$ cat src/rtl/fifo_write_arbiter.sv
// Round-robin write arbiter: grants one producer at a time a burst of up to
// MAX_BURST words into a shared FIFO, stalling on fifo_full.
module fifo_write_arbiter #(
  parameter int NUM_REQ    = 4,
  parameter int DATA_WIDTH = 8,
  parameter int MAX_BURST  = 4
) (
  input  logic                          clk,
  input  logic                          rstn,
  input  logic [NUM_REQ-1:0]            req,
  input  logic [NUM_REQ*DATA_WIDTH-1:0] req_data,
  output logic [NUM_REQ-1:0]            gnt,
  input  logic                          fifo_full,
  output logic                          fifo_write_enable,
  output logic [DATA_WIDTH-1:0]         fifo_write_data,
  output logic [$clog2(NUM_REQ)-1:0]    owner,
  output logic                          busy
);

  localparam int IDX_W = $clog2(NUM_REQ);
  localparam int CNT_W = $clog2(MAX_BURST + 1);

  typedef enum logic {IDLE = 1'b0, BURST = 1'b1} state_t;

  state_t             state_p0, state_nxt;
  logic [IDX_W-1:0]   owner_p0;
  logic [IDX_W-1:0]   rr_ptr_p0;
  logic [CNT_W-1:0]   burst_cnt_p0;

  logic owner_req;
  logic in_burst;
  logic xfer;
  logic last_word;
  logic burst_exit;
  logic arb;

  // First requester at or after ptr, wrapping modulo NUM_REQ.
  function automatic logic [IDX_W-1:0] rr_pick(input logic [NUM_REQ-1:0] r,
                                               input logic [IDX_W-1:0]   ptr);
    logic [IDX_W-1:0] sel;
    logic             found;
    int               idx;
    sel   = ptr;
    found = 1'b0;
    for (int k = 0; k < NUM_REQ; k++) begin
      idx = (int'(ptr) + k) % NUM_REQ;
      if (!found && r[idx]) begin
        sel   = IDX_W'(idx);
        found = 1'b1;
      end
    end
    return sel;
  endfunction

  function automatic logic [IDX_W-1:0] next_idx(input logic [IDX_W-1:0] i);
    return (i == IDX_W'(NUM_REQ - 1)) ? '0 : i + 1'b1;
  endfunction

  assign owner_req  = req[owner_p0];
  assign in_burst   = (state_p0 == BURST);
  assign xfer       = in_burst && owner_req && !fifo_full && !rstn;
  assign last_word  = (burst_cnt_p0 == CNT_W'(MAX_BURST - 1));
  assign burst_exit = in_burst && (!owner_req || (xfer && last_word));
  assign arb        = (state_p0 == IDLE) && (|req);

  always_ff @(posedge clk) begin
    if (rstn) state_p0 <= IDLE;
    else      state_p0 <= state_nxt;
  end

  always_comb begin
    state_nxt = state_p0;
    case (state_p0)
      IDLE:    if (|req) state_nxt = BURST;
      BURST:   if (burst_exit) state_nxt = IDLE;
      default: state_nxt = IDLE;
    endcase
  end

  // Burst bookkeeping: owner latches only on IDLE->BURST, pointer moves past it on exit.
  always_ff @(posedge clk) begin
    if (rstn) begin
      owner_p0     <= '0;
      rr_ptr_p0    <= '0;
      burst_cnt_p0 <= '0;
    end else begin
      if (arb) begin
        owner_p0     <= rr_pick(req, rr_ptr_p0);
        burst_cnt_p0 <= '0;
      end
      if (xfer)       burst_cnt_p0 <= burst_cnt_p0 + 1'b1;
      if (burst_exit) rr_ptr_p0    <= next_idx(owner_p0);
    end
  end

  always_comb begin
    gnt               = '0;
    fifo_write_enable = 1'b0;
    fifo_write_data   = '0;
    busy              = in_burst && !rstn;
    owner             = rstn ? '0 : owner_p0;
    if (xfer) begin
      gnt               = NUM_REQ'(1) << owner_p0;
      fifo_write_enable = 1'b1;
      fifo_write_data   = req_data[owner_p0*DATA_WIDTH +: DATA_WIDTH];
    end
  end

endmodule

$ cat config.mk
export PLATFORM = ihp-sg13g2
export DESIGN_NAME = fifo_write_arbiter
export DESIGN_NICKNAME = d
export VERILOG_FILES = /design/src/rtl/fifo_write_arbiter.sv
export SDC_FILE = /design/constraint.sdc
export NUM_CORES = 1
export LEC_CHECK = 0
export ABC_AREA = 1
export BUFFER_PORTS_ARGS = -buffer_cell sg13g2_buf_2
export CAP_MARGIN = 20
export CORE_AREA = 18 18 81 84
export CTS_BUF_LIST = sg13g2_buf_8
export CTS_CLUSTER_SIZE = 7
export DETAILED_ROUTE_END_ITERATION = 7
export DIE_AREA = 0 0 99 102
export GPL_TIMING_DRIVEN = 0
export PLACE_DENSITY_LB_ADDON = 0.08
export SETUP_SLACK_MARGIN = 0.5
export SYNTH_ARGS = -nofsm -noshare
export SYNTH_HDL_FRONTEND = slang
export SYNTH_SLANG_ARGS = --single-unit
$ cat constraint.sdc
create_clock -name clk -period 1.5 [get_ports clk]
set_input_delay 0.3 -clock clk [delete_from_list [all_inputs] [get_ports clk]]
set_output_delay 0.3 -clock clk [all_outputs]
set_load 0.005 [all_outputs]
# Word-level counts from Yosys, hierarchy flattened
# Index checks and enable logic that the tools add are counted.
# word_totals
output_inout_bits	16
reg_bits	8
in_bits	39
# classes
n_reduce_logical	22
n_lt_le_gt_ge	5
muxes	35
shifts	2
n_addsub	5
n_bitwise	4
n_eq_ne	2
# op_table
cell	count
$shiftx 32x6->8	1
$mux 1	20
$lt 3x4->1 const B	3
$bmux 1 s2	5
$logic_and 1x1->1	10
$mux 2	5
$mux 8	1
$logic_not 1->1	6
$lt 2x3->1 const B	2
$mux 3	2
$reduce_or 2->1	3
$add 2x1->2 const B	2
$add 2x2->2 const B	2
$mux 4	1
$reduce_or 4->1	1
$shl 1x2->4 const A	1
$add 3x1->3 const B	1
$and 1x1->1 const A	3
$eq 3x2->1 const B	1
$eq 2x2->1 const B	1
$pmux 1 s2	1
$reduce_bool 2->1	1
$logic_or 1x1->1	1
$not 1->1	1

# Depth between registers and ports, before layout
# Gate-level depths: netlist of the first run.
# logic_depth
word_depth	18
mapped_depth	13
depth_no_buf	12

# Worst setup path after synthesis of the first run
# No wires, ideal clock.
# synth_path
path_type	input-to-output
from	input port rstn
to	output port fifo_write_data[0]
arrival_time_ns	0.843
path_slack_ns	0.357
required_time_ns	1.200
cell_stages	5
cell_sequence	buf_4 nor3_1 nand2_2 buf_2 a21oi_1
# synth_via
elab_chain_len	3
# synth_lines
element	line_no	rtl
start, declared	9	input logic rstn,
$logic_not 1->1	61	assign xfer = in_burst && owner_req && !fifo_full && !rstn;
$logic_and 1x1->1	61	
$mux 8	102	if (xfer) begin
end, declared	15	output logic [DATA_WIDTH-1:0] fifo_write_data,
# Every way passes these cells.

# Final worst setup path of the first run
# layout_path
from	register owner_p0[1]
to	output port fifo_write_data[7]
# layout_via
elab_chain_len	6
elab_cells_between_ends	7
cone_classes	shift (1); mux (3); reduce/logical (3)
# layout_lines
element	line_no	rtl
start, declared	26	logic [IDX_W-1:0] owner_p0;
start signal, assigned	88	owner_p0 <= rr_pick(req, rr_ptr_p0);
branches (longest 5 deep; another with $shiftx 32x6->8)	--	
$mux 8 *	102	
# Every way passes the cells marked *. The select of a mux whose other input is x is not followed.

==> results of run 1 <==
==> synth_stat cells <==
library cell	number	area [µm²]
buf_4	1	14.5
inv_2	3	21.8
a21oi_1	16	145
inv_1	10	54.4
nand2b_1	2	18.1
a22oi_1	18	195
or2_1	1	9.07
xnor2_1	2	29.0
nand2_1	37	269
nand2_2	4	43.5
buf_2	1	9.07
buf_8	1	23.6
nor2_1	11	79.8
and2_1	1	9.07
o21ai_1	5	45.4
dfrbpq_1	8	392
nor3_1	3	27.2
nand3_1	4	36.3
nor4_1	1	10.9
inv_8	1	18.1
nor2b_1	8	72.6
tiehi	1	7.26
xor2_1	1	14.5
buf_1	1	7.26
nor2_2	3	32.7
==> per-stage QoR <==
| stage | instances | hold WS, ps |
|---|---|---|
| 2_1_floorplan | 151 | 273 |
| 3_3_place_gp | 204 | 286 |
| 3_5_place_dp | 212 | 298 |
| 4_1_cts | 245 | 302 |
| 5_1_grt | 254 | 334 |
| 6_report | 254 | 312 |
==> worst max-delay path, cell delays in order (launching register included) <==
cell	delay, ps
dfrbpq_2	210
inv_4	30
nor2_2	90
buf_8	100
a22oi_1	80
nand2_2	50
nand2_2	80
buf_8	100
buf_16	70
a21oi_1	60
buf_2	90
==> final cells by class <==
type                       instances  area (µm²)  area share [%]
buffer                             4        68.9            2.35
clock buffer                       3        70.8            2.41
clock inverter                     1        5.44           0.186
inverter                          14         118            4.02
multi-input combinational        117        1150            39.1
sequential                         8         396            13.5
tie                                8        58.1            1.98
timing repair buffer              99        1070            36.5
==> kinds of logic after synthesis <==
family,share of synthesized area (%)
simple gates,38.3
compound gates,24.3
buf+inv,9.39
flops,24.7
xor+xnor,2.75
other cells,0.458
==> flip-flops by register name (all words and copies together) (netlist names) <==
| register | flops |
|---|---|
| owner_p0 | 2 |
| burst_cnt_p0 | 3 |
| in_burst | 1 |
| rr_ptr_p0 | 2 |
==> report_power, final <==
group	internal, W	switching, W	total [W]
Clock	0.000149	0.0000609	0.000210
Sequential	0.000345	0.0000331	0.000378
Combinational	0.000446	0.000408	0.000854
==> routing by layer <==
metal	vias to the layer above	track usage, %	share of wire (%)
Metal1	704	-	-
Metal2	620	19.7	57
Metal4	0	0.517	4.3
Metal3	59	9.70	39
Metal5	-	0	0
==> repair_timing <==
action | in CTS | in global routing
pin swaps | 11 | 15
setup endpoints to repair | 22 | 22
gates resized for setup | 30 | 26
setup buffers | 29 | 9
==> worst min path at each step <==
stage | start | to | slack [ps]
2_1_floorplan | burst_cnt_p0[2]$_SDFFE_PP0P_ | burst_cnt_p0[2]$_SDFFE_PP0P_ | 270
3_3_place_gp | burst_cnt_p0[2]$_SDFFE_PP0P_ | burst_cnt_p0[2]$_SDFFE_PP0P_ | 290
3_5_place_dp | burst_cnt_p0[2]$_SDFFE_PP0P_ | burst_cnt_p0[2]$_SDFFE_PP0P_ | 300
4_1_cts | burst_cnt_p0[2]$_SDFFE_PP0P_ | burst_cnt_p0[2]$_SDFFE_PP0P_ | 300
5_1_grt | burst_cnt_p0[2]$_SDFFE_PP0P_ | burst_cnt_p0[2]$_SDFFE_PP0P_ | 330
6_report | burst_cnt_p0[2]$_SDFFE_PP0P_ | burst_cnt_p0[2]$_SDFFE_PP0P_ | 310
==> metrics.yaml, run 1 <==
status:
  outcome: "finished clean"
power:
  power_density_nw_per_um2: 491
  ir_worst_vdd_mv: 7.37
  p_leak_nw: 95.2
  p_total_w: 0.00144
floorplanning:
  initial_core_util_pct: 39.5
  die_x_um: 99
  coreArea_um2: 4010
  dieArea_um2: 10100
  tap-cell-count: 0
  io_pins: 55
  die_h_um: 102
  num_rows: 17
flow_run:
  drv_cap: 0
route:
  routedWlPerCell_um: 21.0
  viasPerCell: 5.44
  drc: 0
  first_iter_violations: 111
  via_count: 1383
  ant_nets: 0
  wl_metal4_um: 231
  firstDrtPassIters: 4
  wl_metal3_mm: 2.06
  wl_metal2_mm: 3.03
  drt_wl_total_mm: 5.33
grt:
  grt_max_degree: 9
  grt.overflow.total: 0
  track_usage_pct: 7.20
  grt_antenna_before_repair: 0
  grt_pass1_wl_mm: 8.04
  grt_pass1_vias: 1267
finish:
  nFillCells: 196
  fin_nets: 294
  layout_common_cells: "buf_2, buf_1, nand2_1"
  final_core_util_pct: 73.2
  antenna_cells: 0
  final_common_cell: "buf_2"
  syn_to_final_growth_pct: 85.0
  drive_gt1_share_pct: 43.7
  postLayoutCellArea_um2: 2930
timing:
  clock_skew_ps: 1.22
  hold_viol_final: 0
  drv_fanout: 0
  slew_headroom_pct: 89.9
  final.setup.tns_ps: 0
  finalSetupViolations: 0
  worstMarginPinSlew_ps: 253
  fin_crit_ps: 1390
  fin_ws_ps: 107
  fmax_mhz: 718
  drv_slew: 0
  rsz0062_at_grt: "yes"
  period_share_pct: 92.8
synthesis:
  syn-cell-area_um2: 1590
  syn_area_per_cell_um2: 11.0
  netlist_instances: 144
  synth_cell_types: 25
  ys_warn_count: 1
  ys_seq_elements: 8
  yosysSeqAreaShare_pct: 24.7
worst_hold_path:
  hold_depth: 2
  worstHoldPathType: "flop to flop"
clock_tree:
  cts-root-buf: "buf_8"
  hold_buffers: 0
  cts_tree: "done"
  cts_sinks: 8
  htreeDepth: 1
  clock_path_buffers: 2
  clk_latency_ps: 120
  path_clk_slew_ps: 20
  cts_made_buffers: 3
setup_path:
  worst-setup-path-type: "flop to primary output"
  worstPathMaxFanout: 5
  startpoint_type: "flop"
  rrSetupSlack_ps: 140
  critical_path.endpoint: "fifo_write_data[7]"
  cp.arrival_ps: 1090
  ff2ff_path_depth: 15
  cp-end-kind: "primary output"
  r2r_start: "owner_p0[0]$_SDFFE_PP0P_"
  required_ps: 1200
  crit_path_start: "owner_p0[1]$_SDFFE_PP0P_"
  reg2reg_to: "rr_ptr_p0[1]$_SDFFE_PP0P_"
place:
  dpl_worst_slack_ps: -58.5
  placed_area_um2: 2230
  place_congestion: 0.484
  port_buffers: 53
  dp_hpwl_mm: 4.00
(Power assumes the default switching activity.)
==> run 2: changes to the inputs <==
--- a/config.mk
+++ b/config.mk
@@ -10,6 +10,7 @@
 export CAP_MARGIN = 20
 export CORE_AREA = 18 18 81 84
 export CTS_BUF_LIST = sg13g2_buf_8
+export CTS_CLUSTER_DIAMETER = 150
 export CTS_CLUSTER_SIZE = 7
 export DETAILED_ROUTE_END_ITERATION = 7
 export DIE_AREA = 0 0 99 102
==> constraint.sdc (replaced) <==
create_clock -name clk -period 1.5 [get_ports clk]
set_input_delay 0.225 -clock clk [delete_from_list [all_inputs] [get_ports clk]]
set_output_delay 0.225 -clock clk [all_outputs]
set_load 0.005 [all_outputs]
==> run 2 against run 1 <==
Clock-buffer cell count unchanged; clock skew increased by 0.63 ps; fmax increased by 7.4%; first-iteration DRC count decreased by 16%; non-clock buffer count decreased by 4; critical path type unchanged; largest cell class unchanged; largest power group unchanged.
==> metrics.yaml, run 2 (synthesis results as in run 1) <==
worst_hold_path:
  min_from: "rstn"
  hold_depth: 3
  hold_path_end: "in_burst$_SDFF_PP0_"
  worstHoldPathType: "primary input to flop"
finish:
  syn_to_final_growth_pct: 78.1
  postLayoutCellArea_um2: 2830
  layout_common_cells: "buf_2, buf_1, nand2_2"
  largest_registers: "burst_cnt_p0: 3 flops, owner_p0: 2 flops, rr_ptr_p0: 2 flops"
  fin_nets: 290
  regMostFlops: "burst_cnt_p0"
  largest_reg_flops: 3
  drive_gt1_share_pct: 46.0
  final_cells: 250
  nFillCells: 215
  final_common_cell: "buf_2"
  antenna_cells: 0
  regArea_um2: 396
  multi_input_area_um2: 1160
setup_path:
  ff2ff_path_depth: 13
  startpoint_type: "flop"
  slowest_stage: "dfrbpq_2"
  rrSetupSlack_ps: 330
  crit_family: "buffers and inverters"
  worst-setup-path-type: "flop to primary output"
  reg2reg_to: "owner_p0[1]$_SDFFE_PP0P_"
  cp-end-kind: "primary output"
  crit_path_frequent_cell: "buf_1"
  critPathBufInv: 9
  worstPathMaxFanout: 3
  slowest_delay_ps: 210
  cp.arrival_ps: 1070
  worstPathCellList: "nand2_2, buf_1, buf_1, buf_1, buf_1, buf_1, buf_1, buf_1, buf_2, nor2_2, buf_2"
  required_ps: 1270
  r2r_start: "rr_ptr_p0[0]$_SDFFE_PP0P_"
clock_tree:
  clk_latency_ps: 120
  path_clk_slew_ps: 20
  cts-root-buf: "buf_8"
  cts_tree: "done"
  hold_buffers: 0
  clock_path_buffers: 2
  cts_sinks: 8
  cts_made_buffers: 3
  htreeDepth: 1
route:
  drt_wl_total_mm: 5.27
  routedWlPerCell_um: 21.1
  first_iter_violations: 93
  drc: 0
  via_count: 1335
  firstDrtPassIters: 4
  viasPerCell: 5.34
  ant_nets: 0
floorplanning:
  die_x_um: 99
  tap-cell-count: 0
  initial_core_util_pct: 39.5
  num_rows: 17
  io_pins: 55
  die_h_um: 102
  coreArea_um2: 4010
  dieArea_um2: 10100
place:
  port_buffers: 53
  place_congestion: 0.488
  dpl_worst_slack_ps: 4.40
  placed_area_um2: 2190
  place_inst: 212
  dp_hpwl_mm: 3.82
flow_run:
  drv_cap: 0
timing:
  finalSetupViolations: 0
  period_share_pct: 86.5
  slew_headroom_pct: 90.7
  clock_skew_ps: 1.85
  fin_ws_ps: 203
  drv_fanout: 0
  fin_crit_ps: 1300
  hold_viol_final: 0
  rsz0062_at_grt: "yes"
  final.setup.tns_ps: 0
  drv_slew: 0
  worstMarginPinSlew_ps: 232
  fmax_mhz: 771
grt:
  grt_max_degree: 9
  track_usage_pct: 7.35
  grt_pass1_vias: 1330
  grt.overflow.total: 0
  grt_antenna_before_repair: 0
  grt_pass1_wl_mm: 8.36
status:
  outcome: "finished clean"
power:
  power_density_nw_per_um2: 507
  p_total_w: 0.00143
  ir_worst_vdd_mv: 5.29
  p_leak_nw: 96.7
## run 2: cell types whose count changed in the layout (fill, tap and decap cells not counted), moves of 2 or more
cell and change:
nand2_1 -6, nand2_2 +6, buf_1 -4, buf_2 +3, buf_8 -3, inv_2 +2
inv_4 -2
## run 2: what timing repair did
item / CTS / global route
pin swaps: 15 / 16
setup buffers: 32 / 2
setup endpoints to repair: 21 / 21
gates resized for setup: 48 / 12
cloned: 0 / 0
## run 2: layout make-up
| type | count | share of cell area (%) |
|---|---|---|
| tie cells | 8 | 2.06 |
| flip-flops and latches | 8 | 14.0 |
| clock buffers | 3 | 2.50 |
| plain buffers | 4 | 2.50 |
| clock inverters | 1 | 0.193 |
| multi-input cells | 117 | 41.1 |
| inverters | 14 | 3.47 |
| repair buffers | 95 | 34.2 |
## run 2: worst max-delay path by stage
stage / from / end / slack, ps / cells after the start
global route: owner_p0[0]$_SDFFE_PP0P_ / gnt[3] / 150 / 11
global placement: owner_p0[0]$_SDFFE_PP0P_ / fifo_write_data[1] / 280 / 8
finish: owner_p0[0]$_SDFFE_PP0P_ / gnt[3] / 200 / 11
CTS: owner_p0[0]$_SDFFE_PP0P_ / fifo_write_data[1] / 250 / 10
detailed placement: owner_p0[0]$_SDFFE_PP0P_ / fifo_write_data[1] / 4 / 10
floorplan: owner_p0[1]$_SDFFE_PP0P_ / fifo_write_data[0] / 500 / 7
## run 2: metal layers
| metal | global-route usage [%] | wire, µm |
|---|---|---|
| Metal2 | 19.8 | 2760 |
| Metal3 | 10.2 | 2190 |
| Metal4 | 0.423 | 312 |
| Metal5 | 0 | 0 |
## run 2: tightest hold or removal path, stage by stage
cell and delay [ps]:
buf_4 70, a21oi_1 30, and2_1 70
## run 2: power breakdown
part | switching [W] | total, W | internal, W
clock network | 0.0000583 | 0.000207 | 0.000149
registers | 0.0000304 | 0.000375 | 0.000345
logic | 0.000415 | 0.000849 | 0.000434
## run 2: stage by stage
stage | utilization, % | hold slack [ps]
after global routing | 70.5 | 310
after floorplan | - | 273
after CTS | 69.0 | 299
after detailed placement | 54.7 | 295
final | 70.5 | 299
after global placement | 53.2 | 287
==> run 3: changes to the inputs <==
--- a/config.mk
+++ b/config.mk
@@ -8,14 +8,13 @@
 export ABC_AREA = 1
 export BUFFER_PORTS_ARGS = -buffer_cell sg13g2_buf_2
 export CAP_MARGIN = 20
-export CORE_AREA = 18 18 81 84
+export CORE_ASPECT_RATIO = 0.9
+export CORE_UTILIZATION = 26
 export CTS_BUF_LIST = sg13g2_buf_8
 export CTS_CLUSTER_DIAMETER = 150
 export CTS_CLUSTER_SIZE = 7
 export DETAILED_ROUTE_END_ITERATION = 7
-export DIE_AREA = 0 0 99 102
 export GPL_TIMING_DRIVEN = 0
-export PLACE_DENSITY_LB_ADDON = 0.08
 export SETUP_SLACK_MARGIN = 0.5
 export SYNTH_ARGS = -nofsm -noshare
 export SYNTH_HDL_FRONTEND = slang
==> run 3 against run 2 <==
Critical path type unchanged; clock power about the same; sequential power about the same; clock skew about the same; non-clock buffer count down 10; combinational power down 8.2%.
==> metrics.yaml, run 3 (synthesis results as in run 1) <==
setup_path:
  crit_family: "buffers and inverters"
  worst-path-stages: 11
  slowest_stage: "dfrbpq_2"
  r2r_start: "owner_p0[0]$_SDFFE_PP0P_"
  ff2ff_path_depth: 12
  critPathBufInv: 8
  worst-setup-path-type: "flop to primary output"
  slowest_delay_ps: 210
  worstPathMaxFanout: 4
  worstPathCellList: "inv_4, nor2_2, buf_1, buf_1, buf_1, buf_1, buf_1, buf_2, a22oi_1, a21oi_2, buf_2"
  crit_path_start: "owner_p0[0]$_SDFFE_PP0P_"
  cp.arrival_ps: 1120
  cp-end-kind: "primary output"
  crit_path_frequent_cell: "buf_1"
  required_ps: 1270
  rrSetupSlack_ps: 230
  startpoint_type: "flop"
floorplanning:
  io_pins: 55
  dieArea_um2: 12800
  die_h_um: 109
  num_rows: 19
  die_x_um: 117
  initial_core_util_pct: 27.1
  tap-cell-count: 0
  coreArea_um2: 5860
timing:
  hold_viol_final: 0
  slew_headroom_pct: 89.1
  clock_skew_ps: 2.05
  fmax_mhz: 746
  fin_crit_ps: 1340
  drv_fanout: 0
  drv_slew: 0
  period_share_pct: 89.4
  hold_slack_ps: 248
  rsz0062_at_grt: "yes"
  worstMarginPinSlew_ps: 273
  finalSetupViolations: 0
grt:
  grt_pass1_vias: 1313
  grt.overflow.total: 0
  track_usage_pct: 5.16
  grt_antenna_before_repair: 0
  grt_pass1_wl_mm: 7.74
  grt_max_degree: 9
route:
  wl_metal4_um: 108
  routedWlPerCell_um: 21.1
  wl_metal3_mm: 2.27
  first_iter_violations: 81
  drc: 0
  viasPerCell: 5.14
  drt_wl_total_mm: 5.06
  firstDrtPassIters: 4
  via_count: 1234
  wl_metal2_mm: 2.68
  ant_nets: 0
clock_tree:
  cts_tree: "done"
  path_clk_slew_ps: 20
  cts_made_buffers: 3
  htreeDepth: 1
  cts-root-buf: "buf_8"
  cts_sinks: 8
  clock_path_buffers: 2
  hold_buffers: 0
  clk_latency_ps: 120
flow_run:
  drv_cap: 0
place:
  place_congestion: 0.523
  port_buffers: 53
  dp_hpwl_mm: 3.82
finish:
  largest_reg_flops: 3
  final_common_cell: "buf_2"
  fin_nets: 280
  regMostFlops: "burst_cnt_p0"
  largest_registers: "burst_cnt_p0: 3 flops, owner_p0: 2 flops, rr_ptr_p0: 2 flops"
  layout_common_cells: "buf_2, nand2_1, buf_1"
  drive_gt1_share_pct: 45.0
  final_core_util_pct: 46.3
  antenna_cells: 0
  syn_to_final_growth_pct: 70.9
power:
  power_density_nw_per_um2: 503
  p_leak_nw: 211
  ir_worst_vdd_mv: 4.71
worst_hold_path:
  min_from: "rstn"
  worstHoldPathType: "primary input to flop"
  hold_depth: 2
status:
  outcome: "finished clean"
==> run 3: cell count changes in the layout (fill, tap and decap cells not counted), moves of 2 or more <==
cell / change
nand2_2: -6
buf_1: -7
buf_16: -2
buf_2: -4
nor2b_2: +2
nand2_1: +6
buf_8: +3
nor2b_1: -2
==> run 3: metrics by stage <==
step                power (W)  cell area [µm²]  TNS [ps]  worst slack, ps  std cells
floorplan            0.000749             1650         0              495        151
global placement     0.000886             2130         0              247        204
detailed placement   0.000915             2190     -10.7            -5.89        212
CTS                   0.00131             2620         0              224        237
global route          0.00146             2710         0             63.9        240
finish                0.00136             2710         0              159        240
==> run 3: cell type report <==
type | instances | area, µm²
Fill cell | 393 | 3150
Multi-Input combinational cell | 117 | 1150
Timing Repair Buffer | 85 | 860
Sequential cell | 8 | 396
Inverter | 14 | 102
Clock buffer | 3 | 70.8
Buffer | 4 | 68.9
Tie cell | 8 | 58.1
Clock inverter | 1 | 5.44
==> run 3: layer usage <==
metal,vias to the layer above,track usage [%],share of wire (%)
Metal1,675,-,-
Metal5,-,0,0
Metal3,26,8.70,45
Metal2,533,12.4,53
Metal4,0,0,2.1
==> run 3: repair_timing <==
item	4_1_cts	5_1_grt
gates resized for setup	39	15
endpoints found under the hold margin	0	0
setup buffers	21	3
setup endpoints to repair	21	21
pin swaps	11	5
==> run 3: final timing paths <==
path                                       end
hold / removal    burst_cnt_p0[0]$_SDFFE_PP0P_
setup reg to reg     rr_ptr_p0[1]$_SDFFE_PP0P_
hold reg to reg   burst_cnt_p0[2]$_SDFFE_PP0P_
setup / recovery            fifo_write_data[4]
==> run 3: power by group <==
part | internal (W) | total, W | switching [W]
combinational | 0.000390 | 0.000779 | 0.000390
clock | 0.000149 | 0.000209 | 0.0000595
sequential | 0.000345 | 0.000377 | 0.0000318
total | 0.000883 | 0.00136 | 0.000481
